### src/rtl/bios_loader.sv
// bios_loader: serial programming front-end for the CPU code memory.
// It parses frames of the form SYNC, COUNT, 2*COUNT data bytes, CHECK from a
// valid/ready byte stream. Data bytes are packed high byte first into 16-bit
// words, and each word is written to the code memory with a one-cycle strobe.
// The CPU is held from SYNC onwards. It is released only when the frame's
// checksum matches.
module bios_loader #(
    parameter int          ADDR_W    = 5,
    parameter logic [7:0]  SYNC_BYTE = 8'hA5
) (
    input  logic              clock,
    input  logic              reset_n,
    input  logic [7:0]        rx_data,
    input  logic              rx_valid,
    output logic              rx_ready,
    output logic              wr_en,
    output logic [ADDR_W-1:0] wr_addr,
    output logic [15:0]       wr_data,
    output logic              cpu_hold,
    output logic              done,
    output logic              err
);

    // Largest legal word count, at the 9-bit width used to range-check COUNT.
    localparam logic [8:0] CAPACITY = 9'(2 ** ADDR_W);

    typedef enum logic [2:0] {
        S_IDLE,
        S_COUNT,
        S_HI,
        S_LO,
        S_WRITE,
        S_CHECK
    } state_t;

    state_t            state;
    logic [7:0]        hi_byte;
    logic [7:0]        sum;
    logic [ADDR_W-1:0] addr;
    logic [ADDR_W:0]   remaining;

    logic accept;
    logic count_ok;

    // A byte transfers on the edge where both sides agree.
    assign accept = rx_valid && rx_ready;

    // The word count must be 1..capacity. Zero is rejected, and so is any
    // count that would run past the last address.
    assign count_ok = (rx_data != 8'd0) && ({1'b0, rx_data} <= CAPACITY);

    // Frame parser: one registered state machine that also drives every output.
    always_ff @(posedge clock or negedge reset_n) begin
        if (!reset_n) begin
            state     <= S_IDLE;
            rx_ready  <= 1'b0;
            wr_en     <= 1'b0;
            wr_addr   <= '0;
            wr_data   <= '0;
            cpu_hold  <= 1'b0;
            done      <= 1'b0;
            err       <= 1'b0;
            sum       <= '0;
            hi_byte   <= '0;
            addr      <= '0;
            remaining <= '0;
        end else begin
            // NOTE: non-blocking assignments let every register see the
            // pre-edge value of the others, e.g. sum and hi_byte in S_LO.
            // Both strobes default low so that each one lasts exactly one cycle.
            wr_en <= 1'b0;
            done  <= 1'b0;

            case (state)
                S_IDLE: begin
                    rx_ready <= 1'b1;
                    // Non-sync bytes are accepted and dropped.
                    if (accept && rx_data == SYNC_BYTE) begin
                        state    <= S_COUNT;
                        cpu_hold <= 1'b1;
                        err      <= 1'b0;
                        addr     <= '0;
                        sum      <= '0;
                    end
                end

                S_COUNT: begin
                    if (accept) begin
                        if (count_ok) begin
                            remaining <= (ADDR_W + 1)'(rx_data);
                            state     <= S_HI;
                        end else begin
                            // A bad count keeps the CPU held, as a bad checksum does.
                            err   <= 1'b1;
                            state <= S_IDLE;
                        end
                    end
                end

                S_HI: begin
                    if (accept) begin
                        hi_byte <= rx_data;
                        state   <= S_LO;
                    end
                end

                S_LO: begin
                    if (accept) begin
                        sum      <= sum + hi_byte + rx_data;
                        wr_en    <= 1'b1;
                        wr_addr  <= addr;
                        wr_data  <= {hi_byte, rx_data};
                        // Input is stalled for the single write cycle.
                        rx_ready <= 1'b0;
                        state    <= S_WRITE;
                    end
                end

                S_WRITE: begin
                    rx_ready  <= 1'b1;
                    remaining <= remaining - 1'b1;
                    if (remaining == (ADDR_W + 1)'(1)) begin
                        // Last word: addr is not advanced, so it never wraps.
                        state <= S_CHECK;
                    end else begin
                        addr  <= addr + 1'b1;
                        state <= S_HI;
                    end
                end

                S_CHECK: begin
                    if (accept) begin
                        // Words already written stay written, whatever the outcome.
                        if (rx_data == sum) begin
                            done     <= 1'b1;
                            cpu_hold <= 1'b0;
                        end else begin
                            err <= 1'b1;
                        end
                        state <= S_IDLE;
                    end
                end

                default: begin
                    state <= S_IDLE;
                end
            endcase
        end
    end

endmodule

### config.mk
export PLATFORM = ihp-sg13g2
export DESIGN_NAME = bios_loader
export DESIGN_NICKNAME = d
export VERILOG_FILES = /design/src/rtl/bios_loader.sv
export SDC_FILE = /design/constraint.sdc
export NUM_CORES = 1
export LEC_CHECK = 0
export BUFFER_PORTS_ARGS = -buffer_cell sg13g2_buf_4
export CAP_MARGIN = 20
export CORE_MARGIN = 20
export CORE_UTILIZATION = 40
export DETAILED_ROUTE_END_ITERATION = 7
export SLEW_MARGIN = 25
export SYNTH_ARGS = -nofsm -noshare
export SYNTH_HDL_FRONTEND = slang
export SYNTH_SLANG_ARGS = --single-unit
### constraint.sdc
create_clock -name clock -period 1.4 [get_ports clock]
set_input_delay 0.28 -clock clock [delete_from_list [all_inputs] [get_ports clock]]
set_output_delay 0.28 -clock clock [all_outputs]
set_load 0.02 [all_outputs]
* Word level (Yosys, flattened, before mapping)
Cells that the tools add are included.
** Cells by class
- Mux-type cells :: 34
- Order comparisons :: 1
- Reduce and logical (&&, ||, !) cells :: 21
- Equal/unequal tests :: 18
- Add/subtract/negate cells :: 4
** Operators with widths (count)
- $ne A2 B2 Y1 const B :: 10
- $mux W3 :: 6
- $pmux W3 S6 :: 1
- $add A8 B8 Y8 :: 2
- $mux W8 :: 2
- $pmux W8 S2 :: 1
- $mux W1 :: 14
- $mux W6 :: 2
- $pmux W6 S2 :: 1
- $mux W5 :: 2
- $pmux W5 S2 :: 1
- $reduce_bool A2 Y1 :: 5
- $reduce_and A3 Y1 :: 3
- $eq A8 B8 Y1 :: 1
- $eq A8 B8 Y1 const B :: 1
- $le A8 B6 Y1 const B :: 1
- $reduce_bool A8 Y1 :: 1
- $eq A3 B2 Y1 const B :: 2
- $eq A3 B3 Y1 const B :: 2
- $eq A6 B1 Y1 const B :: 1
- $reduce_and A2 Y1 :: 3
- $reduce_and A6 Y1 :: 1
- $sub A6 B1 Y6 const B :: 1
- $add A5 B1 Y5 const B :: 1
- other kinds (10) :: 13
** Storage, ports and cells
- Logic and storage cells :: 90
- Input bits :: 11
- Flip-flop bits (word level) :: 56

* Depth between registers and ports, before layout
Gate-level depths: netlist of run 1.
- Depth in word-level cells :: 5
- Mapped depth :: 10

* Worst setup path after synthesis of run 1
Ideal clock, no wire load.
- Path type :: input port to flip-flop
- Start :: input port rx_data[0]
- End :: register sum[4]
- Setup slack :: -114 ps
- Arrival :: 1391 ps
- Library setup time :: 123 ps
- Path buffers :: 2
- Stages :: 10
- Cell sequence :: buf_8 a21o_1 a22oi_1 o21ai_1 and4_1 buf_4 a21o_1 a221oi_1 nand4_1 nand4_1
** Between the ends
- Cells in the longest elaborated chain, start to end :: 4
- Elaborated cells on any way between the ends :: 7
- Those cells by class :: add/sub: 1; eq/ne: 2; mux: 2; reduce/logical: 2
** RTL lines
- from (decl) :: line 13 : input logic [7:0] rx_data,
- branches (longest 4 deep; another with $add A8 B8 Y8)
- to (signal assigned) :: line 109 : sum <= sum + hi_byte + rx_data;
- to (decl) :: line 38 : logic [7:0] sum;
Parallel ways; which one is timed is not known. The select of a mux whose other input is x is not followed.
A chain may end at the register's enable or synchronous reset.

* Worst setup path in the final report of run 1
- Start :: register sum[0]
- End :: register sum[4]
** Between the ends
- Cells in the longest elaborated chain, start to end :: 4
** RTL lines
- $add A8 B8 Y8 (2 in a row) :: line 109
- $mux W8 :: line 108 : if (accept) begin
- $pmux W8 S2 :: line 74 : case (state)
No other way between the ends. The select of a mux whose other input is x is not followed.

==> summary.txt, run 1 <==
Logic synthesis
  – Mapped Avg Cell Area: 16.2 um2
  – Yosys reg bits: 56
  – Number of library cell types mapped by synthesis: 30
  – Post-synthesis net count: 363
  – Register area share after synthesis: 48.0%
  – Synthesized area: 5710 um2
  – Synth Warn #: 1
  – Synth Instances: 352

Drt
  – Wire per inst: 24.8 um
  – Iteration-0 DRC Markers: 153
  – DR pass1 iterations: 4
  – Vias/cell: 6.26
  – Post-DRT Antenna Nets: 0
  – DRC: 0
  – Final wirelength: 11200 um
  – Via Count: 2817

Layout
  – Filler Cells Inserted: 782
  – Fraction of layout cells with a size suffix above 1: 16.0%
  – Post-route cell area: 6830 um2
  – Nets: 463
  – # diodes: 0
  – Area Growth Syn to Fin: 19.6%

Floorplan
  – Die width: 159 um
  – Starting Density: 42.3%
  – # IOs: 37
  – Row cnt: 30
  – Die Ht: 159 um
  – Core Area: 13500 um2
  – Die ar.: 25400 um2
  – TAP cells: 0

Timing
  – RSZ-0062 raised after global routing: true
  – Setup violators final: 3
  – Setup Skew: 0.00899 ns
  – WHS: 0.244 ns
  – Max-fanout violation count: 0
  – Max frequency: 0.688 GHz
  – Worst relative slew slack: 90.4%
  – Share of the clock period used by the worst path: 104%
  – Endpoints failing hold: 0
  – Max-slew violations: 0
  – Period minus WS final: 1.45 ns
  – Setup TNS: -0.112 ns
  – Worst-margin pin slew: 0.240 ns
  – Final WS setup: -0.0545 ns

CTS
  – CTS max path bufs: 2
  – Num CTS Buffers: 9
  – CTS root buf: buf_4
  – Clk slew on worst S/H paths: 0.06 ns
  – TritonCTS clock tree: done
  – Worst-skew pair later-pin latency: 0.24 ns
  – Clock Sinks: 56
  – H-Tree Depth: 3

Power
  – PwrDens: 413 nW/um2
  – Tot Pwr: 2820 uW
  – Worst vdd ir: 22.1 mV
  – Leak: 0.453 uW

Worst setup path
  – Critical Path Source Type: flop
  – Worst path required time: 1.52 ns
  – Flop-to-flop setup slack: -0.05 ns
  – CP Max Fanout: 5
  – CP Capture Type: flop
  – Reg2reg path depth: 8
  – Worst R2R Start: sum[0]
  – Kind of critical path: reg -> reg
  – RR Endpoint: sum[4]
  – WP data arrival: 1.58 ns

Placed design
  – I/O Buffers: 36
  – GPL Wtd Cong: 0.522
  – Hpwl dp: 8900 um
  – Placed cell area: 6650 um2
  – Pre-CTS setup slack: -0.194 ns

Global routing
  – Largest net degree at the start of global routing: 9
  – GR Metal3 Demand/Resource: 9.88%
  – Metal4 usage: 0%
  – Metal2 usage: 15.1%
  – Vias in the first global route: 2861
  – GRT Total Usage: 6.09%
  – GR peak layer: Metal2
  – First-pass GRT wire length: 18000 um
  – Total grt overflow: 0
  – Initial antenna violation count: 0

Min path
  – Hold depth: 2
  – HP Class: in -> reg
  – Hold endpoint: hi_byte[2]
  – HP Start: rx_data[2]

Outcome
  – Violated checks: negative setup slack
  – Status: finished, violations left

Flow run
  – Maxcap violations: 0
==> worst max-delay path, cell delays in order, from the launching register on <==
cell      delay, ns
dfrbpq_2       0.20
a21o_1         0.14
a22oi_1        0.20
a221oi_1       0.10
a21o_1         0.16
a21o_1         0.13
a221oi_1       0.21
nand4_1        0.14
nand4_1        0.07
==> synth_stat cells <==
cell | instances | area (um2)
and2_1 | 6 | 54.4
buf_2 | 3 | 27.2
nand3b_1 | 6 | 76.2
nand2b_1 | 1 | 9.07
nor3_1 | 7 | 63.5
buf_8 | 1 | 23.6
or2_1 | 6 | 54.4
or3_1 | 1 | 12.7
a21o_1 | 9 | 114
and4_1 | 1 | 14.5
xor2_1 | 9 | 131
a22oi_1 | 4 | 43.4
a221oi_1 | 9 | 131
or2_2 | 2 | 21.8
o21ai_1 | 43 | 390
mux2_1 | 20 | 363
buf_4 | 1 | 14.5
nand3_1 | 6 | 54.4
mux2_2 | 2 | 39.9
a21oi_1 | 17 | 154
nand2_1 | 42 | 305
nor2b_1 | 5 | 45.4
buf_1 | 11 | 79.8
dfrbpq_1 | 56 | 2740
nor4_1 | 3 | 32.7
nor2_1 | 37 | 269
inv_1 | 18 | 98.0
inv_2 | 1 | 7.26
xnor2_1 | 18 | 261
nand4_1 | 7 | 76.2
==> area by class of cell <==
class                   count  area [um2]  share of cell area [%]
clock buffers               9         131                    1.91
repair buffers            105        1110                    16.2
inverters                  19         105                    1.54
flip-flops and latches     56        2750                    40.3
multi-input cells         261        2730                    40.0
==> cells in the final DEF (no fill, tap or decap), types with 17 or more instances in the layout <==
cell type and n:
buf_1 55, o21ai_1 43, mux2_1 20, nand2_1 40, buf_4 48, a21oi_1 17, xnor2_1 18, dfrbpq_1 52
nor2_1 37, inv_1 18
==> metrics by stage <==
stage	cells	util [%]
after floorplan	352	-
after global placement	438	49.2
after detailed placement	438	49.2
after CTS	447	50.2
after global routing	450	50.6
final	450	50.6
==> timing repair <==
item,4_1_cts,5_1_grt
setup endpoints to repair,4,10
hold endpoints to repair,0,0
pin swaps,7,6
setup buffers,0,3
gates resized for setup,2,7
hold buffers,0,0
==> metal layers <==
layer / up-vias / wire, um / part of all wire [%]
Metal3: 62 / 5120 / 46
Metal1: 1456 / - / -
Metal4: 0 / 352 / 3.2
Metal5: - / 0 / 0
Metal2: 1299 / 5690 / 51
==> cell families (layout without fill, tap and decap cells) <==
family	Yosys count	in the layout	synth area share [%]
mux	22	22	7.05
xor+xnor	27	27	6.86
compound gates	82	82	14.6
flops	56	56	48.0
buf+inv	35	133	4.39
simple gates	130	130	19.1
==> registers in the layout, indices dropped and copies added (netlist names) <==
signal	count
wr_en	1
err	1
wr_addr	5
cpu_hold	1
hi_byte	8
remaining	6
rx_ready	1
addr	5
done	1
state	3
sum	8
wr_data	16
==> worst max path at each step <==
stage | startpoint | end | slack [ns]
after floorplan | rx_data[0] | sum[4] | -0.09
after global placement | rx_data[0] | sum[7] | -0.15
after detailed placement | rx_data[0] | sum[4] | -0.19
after CTS | sum[0] | sum[4] | -0.05
after global routing | hi_byte[0] | sum[7] | -0.14
final | sum[0] | sum[4] | -0.05
==> report_power, final <==
part | total (uW) | internal [uW] | switching (uW)
Sequential | 2110 | 2110 | 0
Combinational | 132 | 55.7 | 76.4
Clock | 576 | 238 | 338
Power figures use the tool's default switching activity.
==> run 2: changes to the inputs <==
CORE_ASPECT_RATIO = 0.9   (was default)
REMOVE_ABC_BUFFERS = 1   (was default)
clock period = 1.2 ns   (was 1.4 ns; I/O delays follow)
==> run 2 against run 1 <==
The flow still finishes with violations (negative setup slack). Critical path type unchanged. Wire length up 5.5%. Worst setup slack worse by 0.24 ns. Cell area up 7.8%. Register-to-register slack worse by 0.24 ns. Clock power up 18%. Highest routed layer is now Metal5. Global-route usage up 0.24 points. Clock skew up 0.0026 ns. Sequential share of layout area down 2.9 points. Worst hold slack worse by 0.0097 ns. Critical path depth up 1. Count of clock-buffer cells in the layout unchanged. Die area about the same.
==> summary.txt, run 2 (synthesized netlist as in run 1, its figures left out) <==
Layout
  – Top flop regs: wr_data (16), hi_byte (8), sum (8)
  – Non-Filler Instances: 503
  – Most flop-heavy register: wr_data
  – Multi-input gate area: 2830 um2
  – Most common cell after layout, fill and taps aside: buf_1
  – Register area: 2750 um2
  – Filler Cells Inserted: 787
  – Max reg flops: 16
  – Area Growth Syn to Fin: 28.9%
  – Most frequent cells in the layout: buf_1 (96), buf_4 (51), dfrbpq_1 (50)
  – Fraction of layout cells with a size suffix above 1: 20.7%
  – Nets: 516
  – # diodes: 0

Drt
  – Vias/cell: 6.00
  – Post-DRT Antenna Nets: 0
  – DR pass1 iterations: 4
  – Top sig layer: Metal5
  – Wire per inst: 23.4 um
  – Routed length on Metal3: 5600 um
  – Metal4 WL: 600 um
  – Final wirelength: 11800 um
  – WL Metal2: 5500 um
  – Via Count: 3020
  – DRC: 0
  – Iteration-0 DRC Markers: 183

Floorplan
  – Die Ht: 153 um
  – TAP cells: 0
  – Die width: 166 um
  – # IOs: 37
  – Core Area: 13800 um2
  – Die ar.: 25400 um2
  – Row cnt: 29
  – Starting Density: 41.4%

Min path
  – HP Start: rx_valid
  – HP Class: in -> reg

Timing
  – Final WS setup: -0.298 ns
  – Setup violators final: 7
  – Setup Skew: 0.0116 ns
  – Max frequency: 0.668 GHz
  – Worst relative slew slack: 90.1%
  – Endpoints failing hold: 0
  – Setup TNS: -1.56 ns
  – Max-slew violations: 0
  – RSZ-0062 raised after global routing: true
  – Worst-margin pin slew: 0.249 ns
  – Share of the clock period used by the worst path: 125%
  – Max-fanout violation count: 0
  – Period minus WS final: 1.50 ns

Global routing
  – Vias in the first global route: 3053
  – Largest net degree at the start of global routing: 9
  – Initial antenna violation count: 0
  – First-pass GRT wire length: 18700 um
  – GRT Total Usage: 6.33%
  – Total grt overflow: 0

CTS
  – TritonCTS clock tree: done
  – Num CTS Buffers: 9
  – H-Tree Depth: 3
  – CTS max path bufs: 2
  – Hold-fix buffers, CTS: 0
  – CTS root buf: buf_4
  – Worst-skew pair later-pin latency: 0.24 ns
  – Clk slew on worst S/H paths: 0.06 ns
  – Clock Sinks: 56

Worst setup path
  – Crit path from: hi_byte[0]
  – Worst R2R Start: hi_byte[0]
  – CP Max Fanout: 3
  – WP data arrival: 1.63 ns
  – Critical Path Source Type: flop
  – CP Capture Type: flop
  – Worst path required time: 1.33 ns
  – Kind of critical path: reg -> reg

Power
  – Worst vdd ir: 8.21 mV
  – Tot Pwr: 3310 uW
  – Leak: 0.441 uW
  – PwrDens: 449 nW/um2

Placed design
  – Cells after DPL: 471
  – GPL Wtd Cong: 0.503
  – Hpwl dp: 8840 um
  – I/O Buffers: 36

Flow run
  – Maxcap violations: 0

Outcome
  – Violated checks: negative setup slack
  – Status: finished, violations left
run 2: cell count changes in the layout (fill, tap and decap cells not counted), moves of 3 or more:
cell / delta
nor2_1: -6
buf_4: +3
a21oi_1: -4
buf_2: +10
buf_1: +41
nor4_2: +3
a21oi_2: +4
nor4_1: -3
nor2_2: +6
run 2: path summary, 6_finish.rpt:
kind | to | slack, ns | depth (start not counted)
min reg2reg | wr_data[4] | 0.30 | 2
max | sum[7] | -0.30 | 9
min in group asynchronous | remaining[1] | 0.29 | 2
max in group asynchronous | hi_byte[2] | 0.66 | 3
min | done | 0.23 | 3
max reg2reg | sum[7] | -0.30 | 9
run 2: timing repair:
action / in CTS / in global routing
endpoints found under the setup margin: 22 / 43
resized for setup: 20 / 20
setup buffers: 21 / 6
pin swaps: 28 / 26
run 2: routing by layer:
metal,track usage (%),vias up
Metal1,-,1564
Metal2,14.4,1355
Metal3,11.1,96
Metal4,0.268,5
Metal5,0,-
run 2: per-stage QoR:
| stage | instance area, um2 | worst slack (ns) | utilization (%) | hold WS [ns] |
|---|---|---|---|---|
| 2_1_floorplan | 5560 | -0.404 | - | 0.270 |
| 3_3_place_gp | 6880 | -0.333 | 49.9 | 0.278 |
| 3_5_place_dp | 6880 | -0.410 | 49.9 | 0.282 |
| 4_1_cts | 7240 | -0.263 | 52.5 | 0.219 |
| 5_1_grt | 7360 | -0.390 | 53.4 | 0.212 |
| 6_report | 7360 | -0.298 | 53.4 | 0.235 |
run 2: worst max-delay path, stage by stage, from the launching register on:
cell,delay (ns)
dfrbpq_2,0.21
or2_1,0.11
nand4_1,0.15
buf_2,0.13
a221oi_1,0.18
a21o_1,0.19
a221oi_1,0.12
a21oi_1,0.13
xnor2_1,0.11
o21ai_1,0.06
run 2: report_power, final:
group          switching [uW]  total [uW]  internal, uW
Clock                     402         680           277
Sequential                  0        2460          2460
Combinational            92.5         165          72.5
Total                     495        3310          2810
run 2: final cells by class:
| class | instances | share of cell area [%] |
|---|---|---|
| inverter | 19 | 1.43 |
| multi-input combinational | 261 | 38.5 |
| sequential | 56 | 37.4 |
| timing repair buffer | 158 | 20.9 |
| clock buffer | 9 | 1.77 |
==> run 3: changes to the inputs <==
CELL_PAD_IN_SITES_DETAIL_PLACEMENT = 1   (was default)
CELL_PAD_IN_SITES_GLOBAL_PLACEMENT = 1   (was default)
CORE_UTILIZATION = 42   (was 40)
PLACE_DENSITY_LB_ADDON = 0.1   (was default)
RECOVER_POWER = 100   (was default)
==> run 3 against run 2 <==
The flow still finishes with violations (negative setup slack). Global-route usage increased by 0.94 points. Non-clock buffer count decreased by 13. Sequential power about the same. Sequential share of layout area increased by 1.6 points. Final cell count decreased by 2.6%. Clock power about the same. Cell area decreased by 4.1%. Register-to-register slack got worse by 0.02 ns. Clock skew decreased by 0.0045 ns. Via count decreased by 2.3%. Critical path type unchanged.
==> summary.txt, run 3 (synthesized netlist as in run 1, its figures left out) <==
Layout
  – Non-Filler Instances: 490
  – Most common cell after layout, fill and taps aside: buf_1
  – Most flop-heavy register: wr_data
  – Area Growth Syn to Fin: 23.6%
  – Post-route cell area: 7060 um2
  – Multi-input gate area: 2830 um2
  – Most frequent cells in the layout: buf_1 (113), dfrbpq_1 (51), o21ai_1 (43)
  – Nets: 503
  – Filler Cells Inserted: 906
  – Fraction of layout cells with a size suffix above 1: 14.7%
  – Top flop regs: wr_data (16), hi_byte (8), sum (8)
  – Max reg flops: 16
  – # diodes: 0
  – Register area: 2750 um2

Worst setup path
  – Worst R2R Start: sum[0]
  – RR Endpoint: sum[4]
  – Reg2reg path depth: 9
  – Critical Path Source Type: flop
  – CP Capture Type: flop
  – Worst path required time: 1.33 ns
  – Flop-to-flop setup slack: -0.32 ns
  – Kind of critical path: reg -> reg
  – WP data arrival: 1.65 ns
  – CP Max Fanout: 3

Global routing
  – Total grt overflow: 0
  – Vias in the first global route: 3191
  – Largest net degree at the start of global routing: 9
  – Initial antenna violation count: 0
  – GRT Total Usage: 7.27%
  – First-pass GRT wire length: 20300 um

Placed design
  – GPL Wtd Cong: 0.489
  – Hpwl dp: 9820 um
  – Cells after DPL: 470
  – Placed cell area: 6870 um2
  – I/O Buffers: 36

Power
  – Sequential power share: 74.3%
  – Internal power: 2810 uW
  – Leak: 0.357 uW
  – Sw Ratio: 15.1%
  – Net Switching: 500 uW
  – Comb pwr share: 5.2%
  – Worst vdd ir: 5.83 mV
  – PwrDens: 469 nW/um2
  – Clock group share of total power: 20.5%

CTS
  – TritonCTS clock tree: done
  – Num CTS Buffers: 9
  – Hold-fix buffers, CTS: 0
  – CTS root buf: buf_4
  – Clk slew on worst S/H paths: 0.06 ns
  – Clock Sinks: 56
  – CTS max path bufs: 2
  – H-Tree Depth: 3
  – Worst-skew pair later-pin latency: 0.24 ns

Outcome
  – Violated checks: negative setup slack
  – Status: finished, violations left

Drt
  – WL Metal2: 6770 um
  – Via Count: 2950
  – Post-DRT Antenna Nets: 0
  – Metal4 WL: 201 um
  – Iteration-0 DRC Markers: 101
  – Routed length on Metal3: 5850 um
  – DR pass1 iterations: 4
  – Wire per inst: 26.2 um
  – Final wirelength: 12800 um
  – DRC: 0
  – Vias/cell: 6.02

Floorplan
  – Starting Density: 44.1%
  – Core Area: 13000 um2
  – Die ar.: 24500 um2
  – Die width: 163 um
  – # IOs: 37
  – TAP cells: 0
  – Die Ht: 151 um
  – Row cnt: 28

Timing
  – Endpoints failing hold: 0
  – Setup TNS: -1.63 ns
  – Worst relative slew slack: 89.8%
  – Setup violators final: 14
  – Setup Skew: 0.00707 ns
  – Worst-margin pin slew: 0.256 ns
  – RSZ-0062 raised after global routing: true
  – Max frequency: 0.657 GHz
  – Max-fanout violation count: 0
  – Period minus WS final: 1.52 ns
  – Max-slew violations: 0
  – Share of the clock period used by the worst path: 127%
  – Final WS setup: -0.322 ns

Min path
  – Hold depth: 3
  – Hold endpoint: done
  – HP Class: in -> reg
  – HP Start: rx_valid

Flow run
  – Maxcap violations: 0
-- run 3: timing repair --
item                                   4_1_cts  5_1_grt
setup buffers                                8        3
pin swaps                                   16       19
endpoints found under the hold margin        0        0
gates resized for setup                     21       26
setup endpoints to repair                   38       50
-- run 3: final cells by class --
type	count	share of cell area (%)
repair buffers	145	17.6
multi-input cells	261	40.1
inverters	19	1.52
clock buffers	9	1.85
flip-flops and latches	56	39.0
-- run 3: critical path: stages (launching register included) --
cell and delay, ns:
dfrbpq_2 0.21, a21o_1 0.13, nand4_1 0.17, a221oi_1 0.25
a21o_1 0.19, a21o_1 0.10, a221oi_1 0.07, buf_2 0.11
nand3b_1 0.11, nand4_1 0.06
-- run 3: how the worst max path moves through the flow --
stage / startpoint / endpoint / cells past startpoint / slack (ns)
after global placement: rx_data[4] / sum[4] / 10 / -0.40
final: sum[0] / sum[4] / 9 / -0.32
after CTS: hi_byte[0] / sum[4] / 9 / -0.27
after floorplan: state[1] / wr_data[0] / 7 / -0.40
after global routing: sum[0] / sum[4] / 9 / -0.40
after detailed placement: rx_data[0] / sum[7] / 9 / -0.41
-- run 3: metal layers --
metal / up-vias / track usage [%] / share of wire, %
Metal1: 1535 / - / -
Metal2: 1384 / 18.1 / 53
Metal3: 31 / 11.8 / 46
Metal4: 0 / 0 / 1.6
Metal5: - / 0 / 0
-- run 3: power groups by stage --
| stage | clock network, uW | registers [uW] | logic, uW |
|---|---|---|---|
| after floorplan | 0 | 2500 | 53.9 |
| after global placement | 0 | 2500 | 158 |
| after detailed placement | 0 | 2500 | 163 |
| after CTS | 707 | 2460 | 169 |
| after global routing | 759 | 2460 | 188 |
| final | 679 | 2460 | 171 |
-- run 3: metrics by stage --
step	hold slack [ns]	power (uW)	util, %	setup slack (ns)
floorplan	0.270	2550	-	-0.404
global placement	0.275	2660	53.0	-0.399
detailed placement	0.280	2660	53.0	-0.413
CTS	0.213	3340	55.1	-0.275
global route	0.227	3400	54.5	-0.403
finish	0.229	3310	54.5	-0.322
